$ cat src/rtl/crc3_sched.sv
// Two-port CRC-3 job scheduler: arbitrates generate/check requests round-robin
// onto one shared serial CRC-3 engine and returns codewords or syndromes.
module crc3_sched (
    input  logic       clk,
    input  logic       rst,
    input  logic       gen_req,
    input  logic [5:0] gen_msg,
    output logic       gen_done,
    output logic [8:0] gen_code,
    input  logic       chk_req,
    input  logic [8:0] chk_word,
    output logic       chk_done,
    output logic [2:0] chk_syn,
    output logic       chk_ok,
    output logic       eng_rst,
    output logic       eng_flag,
    output logic [8:0] eng_data,
    input  logic [2:0] eng_crc
);

    typedef enum logic [2:0] {IDLE, LOAD, RUN, CAPT, RESP} state_t;

    localparam logic [3:0] RUN_LAST = 4'd8;

    state_t     state, state_nxt;
    logic [3:0] cnt;
    logic       last_chk;   // 1 = check port was served last
    logic       job_chk;    // port owning the job in flight
    logic       any_req;
    logic       grant_chk;

    assign any_req   = gen_req | chk_req;
    // On a tie the port not served last wins; a lone requester always wins.
    assign grant_chk = chk_req & (~gen_req | ~last_chk);

    always_ff @(posedge clk) begin
        if (rst) state <= IDLE;
        else     state <= state_nxt;
    end

    always_comb begin
        state_nxt = state;
        case (state)
            IDLE:    if (any_req) state_nxt = LOAD;
            LOAD:    state_nxt = RUN;
            RUN:     if (cnt == RUN_LAST) state_nxt = CAPT;
            CAPT:    state_nxt = RESP;
            RESP:    state_nxt = IDLE;
            default: state_nxt = IDLE;
        endcase
    end

    always_ff @(posedge clk) begin
        if (rst) begin
            cnt      <= 4'd0;
            last_chk <= 1'b1;
            job_chk  <= 1'b0;
            eng_rst  <= 1'b0;
            eng_flag <= 1'b0;
            eng_data <= 9'd0;
            gen_done <= 1'b0;
            chk_done <= 1'b0;
            gen_code <= 9'd0;
            chk_syn  <= 3'd0;
            chk_ok   <= 1'b0;
        end else begin
            case (state)
                IDLE: begin
                    if (any_req) begin
                        job_chk  <= grant_chk;
                        eng_rst  <= 1'b1;
                        eng_flag <= grant_chk;
                        eng_data <= grant_chk ? chk_word : {gen_msg, 3'b000};
                    end
                    cnt <= 4'd0;
                end
                LOAD: begin
                    eng_rst <= 1'b0;
                    cnt     <= 4'd0;
                end
                RUN: begin
                    cnt <= (cnt == RUN_LAST) ? 4'd0 : cnt + 4'd1;
                end
                CAPT: begin
                    // Engine remainder has seen all 9 shifts by this edge.
                    if (job_chk) begin
                        chk_syn  <= eng_crc;
                        chk_ok   <= (eng_crc == 3'b000);
                        chk_done <= 1'b1;
                    end else begin
                        gen_code <= {eng_data[8:3], eng_crc};
                        gen_done <= 1'b1;
                    end
                end
                RESP: begin
                    gen_done <= 1'b0;
                    chk_done <= 1'b0;
                    last_chk <= job_chk;
                end
                default: begin
                    eng_rst <= 1'b0;
                end
            endcase
        end
    end

endmodule

$ cat config.mk
export PLATFORM = asap7
export DESIGN_NAME = crc3_sched
export DESIGN_NICKNAME = d
export VERILOG_FILES = /design/src/rtl/crc3_sched.sv
export SDC_FILE = /design/constraint.sdc
export NUM_CORES = 1
export LEC_CHECK = 0
export ABC_AREA = 0
export ABC_CLOCK_PERIOD_IN_PS = 607
export BUFFER_PORTS_ARGS = -buffer_cell BUFx2_ASAP7_75t_R
export CAP_MARGIN = 20
export CORE_UTILIZATION = 35
export CORNER = TC
export CTS_BUF_LIST = BUFx8_ASAP7_75t_R BUFx16f_ASAP7_75t_R
export DETAILED_ROUTE_END_ITERATION = 8
export GPL_TIMING_DRIVEN = 0
export SLEW_MARGIN = 20
export SYNTH_ARGS = -nofsm -noshare
export SYNTH_HDL_FRONTEND = slang
export SYNTH_SLANG_ARGS = --single-unit
$ cat constraint.sdc
# times in ps, capacitances in fF
create_clock -name clk -period 607 [get_ports clk]
set_clock_uncertainty 10 [all_clocks]
set_input_delay 91.05 -clock clk [delete_from_list [all_inputs] [get_ports clk]]
set_output_delay 91.05 -clock clk [all_outputs]
set_load 2 [all_outputs]
==> results.sh, run 1 <==
export IMPL_outcome="finished clean"
export IMPL_coreArea_sq_um=66.48
export IMPL_layout_setup_ws_ps=345.3
export IMPL_max_slew_worst_pin_slew_ps=71.30
export IMPL_ant_nets=0
export IMPL_grt_pass1_wl_um=760
export IMPL_wire_per_inst_um=1.535
export IMPL_ys_types=30
export IMPL_track_usage_pct=5.523
export IMPL_relSlewSlack_pct=77.72
export IMPL_cts_sinks=34
export IMPL_vias=1775
export IMPL_initial_core_util_pct=35.99
export IMPL_tns_ps=0
export IMPL_grt_max_degree=12
export IMPL_rows=30
export IMPL_final_core_util_pct=45.15
export IMPL_die_w_um=10.27
export IMPL_hold_class="input pin to flip-flop"
export IMPL_postCtsSetupRepairBufs=0
export IMPL_clock_latency_ps=47
export IMPL_cts_max_level=2
export IMPL_required_ps=506
export IMPL_clock_path_buffers=2
export IMPL_ys_ff_latch=34
export IMPL_clk_pin_slew_ps=15
export IMPL_yosysWarningCount=1
export IMPL_synth_yosys_seq_area_share_pct=41.44
export IMPL_async_flop_share_pct=0
export IMPL_drv_cap=0
export IMPL_first_iter_violations=31
export IMPL_worst_r2r_endpoint="eng_data[7]"
export IMPL_yosysMostFrequentCell="DFFHQNx1"
export IMPL_io_pins=48
export IMPL_synth_top_flop_cell="DFFHQNx1"
export IMPL_synth_top_area_cell="DFFHQNx1"
export IMPL_grt_setup_unrepaired="no"
export IMPL_viasPerCell=5.858
export IMPL_cts_hold_buf=0
export IMPL_syn_mean_instance_area_sq_um=0.1259
export IMPL_r2r_start="state[1]"
export IMPL_drt_total_wl_um=465
export IMPL_dp_cells=295
export IMPL_portBuffers=45
export IMPL_syn_nets=212
export IMPL_syn_area_sq_um=23.93
export IMPL_grt_pass1_vias=1702
export IMPL_hold_viol=0
export IMPL_whs_path_depth=2
export IMPL_gp_congestion=0.4977
export IMPL_synthTopCellsByArea="DFFHQNx1, OA211x2, NAND2x1, INVx1, AO21x1"
export IMPL_pre_cts_slack_ps=339.3
export IMPL_finalMaxSlewViolations=0
export IMPL_yosys_top_cells_count="DFFHQNx1, INVx1, OA211x2"
export IMPL_drive_gt1_share_pct=45.27
export IMPL_finalSetupViolCount=0
export IMPL_dieArea_sq_um=105.4
export IMPL_synth_cells=190
export IMPL_overflow=0
export IMPL_syn_to_final_growth_pct=25.47
export IMPL_timing_reg2reg_setup_slack_ps=364
export IMPL_root_buffer="BUFx8"
export IMPL_n_antenna_cell=0
export IMPL_postPlaceCellArea_sq_um=28.96
export IMPL_stdcell_count=303
export IMPL_dr_pass1_iters=2
export IMPL_fin_crit_ps=261.7
export IMPL_hold_end="chk_ok"
export IMPL_p_leak_nw=28.17
export IMPL_fmax_mhz=3822
export IMPL_power_density_nw_per_um2=5877
export IMPL_drc=0
export IMPL_final_nets=264
export IMPL_netlist_area_leader_share_pct=41.44
export IMPL_fin_area_sq_um=30.02
export IMPL_reg2reg_depth=5
export IMPL_die_h_um=10.27
export IMPL_critPathArrivalTime_ps=161
export IMPL_cp_end_kind="primary output"
export IMPL_worstSetupStartpointType="flip-flop"
export IMPL_cts_tree="built"
export IMPL_path_max_fanout=5
export IMPL_finalCritPeriodShare_pct=43.11
export IMPL_ctsResizeCount=0
export IMPL_min_from="rst"
export IMPL_timing_hold_ws_ps=53.60
export IMPL_dp_hpwl_um=350.8
export IMPL_p_total_mw=0.1764
export IMPL_crit_type="flip-flop to primary output"
export IMPL_cts_buffers=5
export IMPL_ir_worst_vdd_mv=1.373
==> worst max-delay path by stage <==
| stage | from | endpoint | slack [ps] |
|---|---|---|---|
| 2_1_floorplan | rst | state[0] | 362 |
| 3_3_place_gp | rst | state[0] | 339 |
| 3_5_place_dp | rst | state[0] | 339 |
| 4_1_cts | job_chk | eng_flag | 345 |
| 5_1_grt | job_chk | eng_flag | 341 |
| 6_report | job_chk | eng_flag | 345 |
==> power breakdown <==
| group | internal (mW) | leakage, nW | switching (mW) |
|---|---|---|---|
| registers | 0.0756 | 7.53 | 0.00461 |
| clock network | 0.0295 | 1.37 | 0.0248 |
| logic | 0.0211 | 19.3 | 0.0208 |
| total | 0.126 | 28.2 | 0.0502 |
==> registers in the layout (all words and copies together), names as in the netlist, 3 cells and up <==
signal	flops
eng_data	9
state	3
cnt	4
chk_syn	3
gen_code	9
==> routing by layer <==
metal | routed length [um] | global-route usage (%) | vias to the layer above
M7 | 0 | 0 | -
M6 | 0 | 0 | 0
M5 | 21 | 2.181 | 0
M4 | 26 | 2.320 | 33
M3 | 210 | 9.657 | 75
M2 | 206 | 13.00 | 918
M1 | - | - | 749
==> cells by family (layout without fill, tap and decap cells) <==
group,after synthesis,in the layout,share of synthesized area [%]
AND/OR/NAND/NOR,52,52,20.05
buffers and inverters,46,99,11.52
flip-flops,34,34,41.44
AO/OA/AOI/OAI,57,57,26.33
XOR/XNOR,1,1,0.6703
==> cell type report <==
class | instances | area, sq um
Sequential cell | 34 | 9.914
Buffer | 12 | 1.210
Timing Repair Buffer | 45 | 3.281
Clock buffer | 5 | 0.8748
Tap cell | 60 | 1.750
Multi-Input combinational cell | 110 | 11.26
Clock inverter | 3 | 0.1895
Fill cell | 374 | 36.46
Inverter | 34 | 1.545
==> cells in the final DEF (no fill, tap or decap) <==
cell type	count
NAND2x1	19
INVx4	1
AND4x1	1
INVx1	32
BUFx6f	4
AND4x2	1
OA211x2	24
OR5x1	1
NOR3x1	1
DFFHQNx1	34
AOI21x1	3
OR4x1	4
AO32x1	5
AND5x1	1
OR2x2	5
OAI21x1	4
INVx3	1
AND2x2	6
OA21x2	4
INVx2	3
AO21x1	13
BUFx8	5
OAI22x1	1
AND3x1	3
OA22x2	1
AO22x1	2
BUFx2	50
XOR2x2	1
NOR2x1	5
BUFx3	3
AND3x2	1
OR3x1	4
==> critical path, cell delays in order, from the launching register on <==
cell and delay, ps:
DFFHQNx1 74, INVx4 15, BUFx2 24
Power figures use the tool's default switching activity.
==> run 2: changes to the inputs <==
--- a/config.mk
+++ b/config.mk
@@ -5,8 +5,8 @@
 export SDC_FILE = /design/constraint.sdc
 export NUM_CORES = 1
 export LEC_CHECK = 0
-export ABC_AREA = 0
-export ABC_CLOCK_PERIOD_IN_PS = 607
+export ABC_AREA = 1
+export ABC_CLOCK_PERIOD_IN_PS = 255
 export BUFFER_PORTS_ARGS = -buffer_cell BUFx2_ASAP7_75t_R
 export CAP_MARGIN = 20
 export CORE_UTILIZATION = 35
==> constraint.sdc (replaced) <==
# times in ps, capacitances in fF
create_clock -name clk -period 255 [get_ports clk]
set_clock_uncertainty 10 [all_clocks]
set_input_delay 38.25 -clock clk [delete_from_list [all_inputs] [get_ports clk]]
set_output_delay 38.25 -clock clk [all_outputs]
set_load 2 [all_outputs]
==> run 2 against run 1 <==
Net effect:
- first-iteration DRC count unchanged
- critical path type unchanged
- clock-buffer cell count up 2
- power rose to 2.8 times the previous value
- critical path depth unchanged
- setup slack lost 310 ps
- wire length increased by 4.9%
- final cell count rose by 9.2%
- sequential cell count unchanged
- utilization down 0.37 points
==> results.sh, run 2 <==
export IMPL_clock_latency_ps=47
export IMPL_cts_max_level=2
export IMPL_p_leak_nw=29.23
export IMPL_fin_area_sq_um=34.06
export IMPL_track_usage_pct=5.395
export IMPL_portBuffers=46
export IMPL_yosys_top_cells_count="INVx1, DFFHQNx1, AOI21x1"
export IMPL_required_ps=207
export IMPL_die_h_um=10.85
export IMPL_synth_comb_area_leader="simple AND/OR/NAND/NOR gates"
export IMPL_path_max_fanout=3
export IMPL_first_iter_violations=31
export IMPL_drv_cap=0
export IMPL_overflow=0
export IMPL_max_slew_worst_pin_slew_ps=90.05
export IMPL_async_flop_share_pct=0
export IMPL_fin_crit_ps=217.4
export IMPL_grt_pass1_wl_um=826
export IMPL_drc=0
export IMPL_cts_buffers=5
export IMPL_synth_top_area_cell="DFFHQNx1"
export IMPL_n_antenna_cell=0
export IMPL_synth_cells=213
export IMPL_grt_max_degree=12
export IMPL_final_nets=288
export IMPL_finalCritPeriodShare_pct=85.25
export IMPL_clock_path_buffers=2
export IMPL_hold_class="input pin to flip-flop"
export IMPL_dp_cells=323
export IMPL_final_core_util_pct=44.79
export IMPL_yosysWarningCount=1
export IMPL_syn_mean_instance_area_sq_um=0.1287
export IMPL_cts_sinks=34
export IMPL_synth_compound_area_share_pct=24.20
export IMPL_dp_hpwl_um=381.6
export IMPL_synthSimpleGateAreaFrac_pct=27.98
export IMPL_m2_length_um=224
export IMPL_syn_area_sq_um=27.41
export IMPL_ctsResizeCount=0
export IMPL_critPathArrivalTime_ps=169
export IMPL_cp_cell_sequence="INVx2, BUFx2"
export IMPL_grt_setup_unrepaired="no"
export IMPL_syn_to_final_growth_pct=24.26
export IMPL_cts_hold_buf=0
export IMPL_ys_ff_latch=34
export IMPL_dieArea_sq_um=117.7
export IMPL_final_cell_mix="BUFx2, INVx1, DFFHQNx1"
export IMPL_postPlaceCellArea_sq_um=32.63
export IMPL_viasPerCell=5.320
export IMPL_synth_xor_area_share_pct=0
export IMPL_clk_pin_slew_ps=15
export IMPL_crit_type="flip-flop to primary output"
export IMPL_fmax_mhz=4600
export IMPL_synth_fa_ha_area_share_pct=0
export IMPL_finalSetupViolCount=0
export IMPL_io_pins=48
export IMPL_ys_types=25
export IMPL_relSlewSlack_pct=71.86
export IMPL_gp_congestion=0.4973
export IMPL_cts_tree="built"
export IMPL_ir_worst_vdd_mv=3.439
export IMPL_cp_end_kind="primary output"
export IMPL_synthTopCellsByArea="DFFHQNx1, AOI21x1, OAI21x1, NAND2x1, INVx1"
export IMPL_synth_yosys_seq_area_share_pct=36.17
export IMPL_worstSetupStartpointType="flip-flop"
export IMPL_stdcell_count=331
export IMPL_m3_length_um=207
export IMPL_initial_core_util_pct=36.04
export IMPL_crit_path_max_incr_delay_ps=69
export IMPL_wl_m4_um=36
export IMPL_hold_viol=0
export IMPL_tns_ps=0
export IMPL_vias=1761
export IMPL_top_layer="M5"
export IMPL_synth_top_flop_cell="DFFHQNx1"
export IMPL_dr_pass1_iters=4
export IMPL_wire_per_inst_um=1.474
export IMPL_reg_top3="eng_data (9), gen_code (9), cnt (4)"
export IMPL_die_w_um=10.85
export IMPL_yosysMostFrequentCell="INVx1"
export IMPL_root_buffer="BUFx8"
export IMPL_syn_nets=235
export IMPL_drt_total_wl_um=488
export IMPL_power_density_nw_per_um2=14590
export IMPL_coreArea_sq_um=76.05
export IMPL_outcome="finished clean"
export IMPL_postCtsSetupRepairBufs=0
export IMPL_rows=32
export IMPL_final_common_cell="BUFx2"
export IMPL_grt_pass1_vias=1736
export IMPL_netlist_area_leader_share_pct=36.17
export IMPL_finalMaxSlewViolations=0
export IMPL_cp_slowest_cell="DFFHQNx1"
export IMPL_drive_gt1_share_pct=32.58
export IMPL_ant_nets=0
run 2: cell types whose count changed after synthesis, moves of 5 or more:
cell	change
NOR2x1	+9
INVx1	+6
OA211x2	-24
AOI21x1	+26
AO21x1	-12
OAI21x1	+19
AO32x1	-5
NAND3x1	+8
run 2: worst paths after layout:
check,depth (start not counted),to,start,slack [ps]
max reg2reg,6,cnt[3],state[2],44
min,3,gen_code[2],eng_crc[2],8
min reg2reg,1,gen_code[7],gen_code[7],43
max,2,eng_flag,job_chk,38
run 2: final cells by class:
class | count | area [sq um]
fillers | 427 | 41.99
multi-input cells | 129 | 14.30
flip-flops and latches | 34 | 9.914
repair buffers | 46 | 3.353
well taps | 64 | 1.866
inverters | 40 | 1.808
plain buffers | 10 | 1.385
clock buffers | 7 | 1.371
clock inverters | 1 | 0.05832
run 2: layer usage:
layer	vias up	global-route usage [%]
M7	-	0
M6	0	0
M5	0	1.979
M4	23	2.474
M3	76	9.053
M2	891	13.13
M1	771	-
run 2: critical path, delay by kind of cell, from the launching register on:
kind	cells	cell delay, ps
flip-flops	1	69
buffers and inverters	2	52
run 2: kinds of logic after synthesis:
family / after synthesis
compound gates: 57
buf+inv: 50
simple gates: 72
flops: 34
run 2: report_power, final:
| group | internal [mW] | leakage, nW | total [mW] | switching (mW) |
|---|---|---|---|---|
| combinational | 0.0545 | 19.7 | 0.137 | 0.0823 |
| sequential | 0.182 | 7.54 | 0.193 | 0.0105 |
| clock | 0.107 | 2.00 | 0.167 | 0.0600 |
run 2: metrics by stage:
stage	power [mW]	setup WS [ps]	hold slack, ps
6_report	0.4971	37.61	7.657
3_3_place_gp	0.3367	41.41	42.83
4_1_cts	0.5016	35.58	7.296
5_1_grt	0.5137	32.52	6.610
3_5_place_dp	0.3368	41.50	43.20
2_1_floorplan	0.3070	51.96	35.56
==> run 3: changes to the inputs <==
--- a/config.mk
+++ b/config.mk
@@ -9,11 +9,12 @@
 export ABC_CLOCK_PERIOD_IN_PS = 255
 export BUFFER_PORTS_ARGS = -buffer_cell BUFx2_ASAP7_75t_R
 export CAP_MARGIN = 20
-export CORE_UTILIZATION = 35
+export CORE_UTILIZATION = 45
 export CORNER = TC
 export CTS_BUF_LIST = BUFx8_ASAP7_75t_R BUFx16f_ASAP7_75t_R
 export DETAILED_ROUTE_END_ITERATION = 8
 export GPL_TIMING_DRIVEN = 0
+export PLACE_DENSITY = 0.69
 export SLEW_MARGIN = 20
 export SYNTH_ARGS = -nofsm -noshare
 export SYNTH_HDL_FRONTEND = slang
==> run 3 against run 2 <==
Net effect:
- maximum frequency increased by 0.35%
- final area down 0.68%
- die area decreased by 18%
- combinational power about the same
- non-clock buffer count stayed put
- setup slack better by 0.75 ps
- register-to-register slack is essentially flat
- utilization grew 13 points
- sequential power about the same
- final cell count fell by 2.4%
- first-iteration DRC count is 52% lower
- largest cell class unchanged
- largest power group unchanged
- highest routed layer unchanged
==> results.sh, run 3 (synthesis gave the netlist of run 2 again) <==
export IMPL_p_total_mw=0.4951
export IMPL_p_seq_share_pct=39.0
export IMPL_grt_pass1_wl_um=758
export IMPL_swShare_pct=30.46
export IMPL_m2_length_um=192
export IMPL_gp_congestion=0.5131
export IMPL_switchingPower_mw=0.1508
export IMPL_relSlewSlack_pct=72.14
export IMPL_reg_top3="eng_data (9), gen_code (9), cnt (4)"
export IMPL_ctsResizeCount=0
export IMPL_required_ps=207
export IMPL_syn_to_final_growth_pct=23.41
export IMPL_postCtsSetupRepairBufs=0
export IMPL_cts_sinks=34
export IMPL_io_pins=48
export IMPL_cp_slowest_cell="DFFHQNx1"
export IMPL_multi_input_area_sq_um=14.30
export IMPL_cts_tree="built"
export IMPL_coreArea_sq_um=58.79
export IMPL_drt_total_wl_um=458
export IMPL_final_cell_mix="BUFx2, INVx1, DFFHQNx1"
export IMPL_clk_pin_slew_ps=15
export IMPL_grt_pass1_vias=1703
export IMPL_n_antenna_cell=0
export IMPL_wire_per_inst_um=1.418
export IMPL_worstSetupStartpointType="flip-flop"
export IMPL_dieArea_sq_um=96.12
export IMPL_hold_viol=0
export IMPL_crit_type="flip-flop to primary output"
export IMPL_finalMaxSlewViolations=0
export IMPL_overflow=0
export IMPL_outcome="finished clean"
export IMPL_viasPerCell=5.567
export IMPL_grt_max_degree=12
export IMPL_portBuffers=46
export IMPL_track_usage_pct=6.138
export IMPL_power_density_nw_per_um2=14640
export IMPL_final_nets=288
export IMPL_cp_cell_sequence="INVx2, BUFx2"
export IMPL_die_h_um=9.804
export IMPL_max_slew_worst_pin_slew_ps=89.17
export IMPL_clkPwrFrac_pct=33.4
export IMPL_ant_nets=0
export IMPL_cp_end_kind="primary output"
export IMPL_critPathArrivalTime_ps=168
export IMPL_clock_latency_ps=47
export IMPL_path_max_fanout=3
export IMPL_dp_hpwl_um=359.3
export IMPL_tns_ps=0
export IMPL_ir_worst_vdd_mv=4.972
export IMPL_initial_core_util_pct=46.63
export IMPL_drc=0
export IMPL_fill_cells=313
export IMPL_ff_latch_area_sq_um=9.914
export IMPL_crit_path_max_incr_delay_ps=68
export IMPL_rows=28
export IMPL_cts_buffers=5
export IMPL_drive_gt1_share_pct=32.58
export IMPL_fin_crit_ps=216.6
export IMPL_fmax_mhz=4616
export IMPL_internal_power_mw=0.3443
export IMPL_dr_pass1_iters=2
export IMPL_pwr_share_comb_pct=27.6
export IMPL_cts_max_level=2
export IMPL_first_iter_violations=15
export IMPL_p_leak_nw=29.23
export IMPL_clock_path_buffers=2
export IMPL_m3_length_um=202
export IMPL_cts_hold_buf=0
export IMPL_wl_m4_um=41
export IMPL_final_common_cell="BUFx2"
export IMPL_drv_cap=0
export IMPL_vias=1798
export IMPL_finalSetupViolCount=0
export IMPL_die_w_um=9.804
export IMPL_grt_setup_unrepaired="no"
export IMPL_root_buffer="BUFx8"
export IMPL_finalCritPeriodShare_pct=84.96
export IMPL_hold_class="input pin to flip-flop"
-- run 3: cell counts in the layout (fill, tap and decap cells not counted) --
No cell type changed its count.
-- run 3: final cells by class --
class	count	area share, %
tap	56	4.828
clock inverter	1	0.1724
sequential	34	29.31
buffer	10	4.095
inverter	40	5.345
multi-input combinational	129	42.28
clock buffer	7	4.052
timing repair buffer	46	9.914
-- run 3: metal layers --
metal | share of wire, % | GRT usage [%]
M7 | 0 | 0
M6 | 0 | 0
M5 | 4.6 | 2.795
M4 | 9.0 | 2.472
M3 | 44 | 11.17
M2 | 42 | 13.69
-- run 3: critical path: cells and delay by family (launching register included) --
family | cells | cell delay [ps]
flip-flops | 1 | 68
buffers and inverters | 2 | 53
-- run 3: power by group through the flow --
stage / sequential [mW] / combinational, mW / clock, mW
2_1_floorplan: 0.197 / 0.110 / 0
3_3_place_gp: 0.198 / 0.137 / 0
3_5_place_dp: 0.198 / 0.138 / 0
4_1_cts: 0.193 / 0.138 / 0.168
5_1_grt: 0.194 / 0.143 / 0.172
6_report: 0.193 / 0.136 / 0.166
-- run 3: through the flow --
stage	worst slack [ps]	hold WS [ps]	std cells	area, sq um	utilization [%]
2_1_floorplan	51.96	35.56	213	27.41	-
3_3_place_gp	41.20	42.80	315	32.40	55.11
3_5_place_dp	40.71	43.23	315	32.40	55.11
4_1_cts	37.35	7.403	323	33.83	57.54
5_1_grt	32.07	8.313	323	33.83	57.54
6_report	38.36	8.472	323	33.83	57.54
-- run 3: final timing paths --
check	from	to	slack, ps	cells past startpoint
max	job_chk	eng_flag	38	2
min	eng_crc[0]	chk_syn[0]	8	3
max reg2reg	state[2]	cnt[3]	43	6
min reg2reg	gen_code[8]	gen_code[8]	43	1
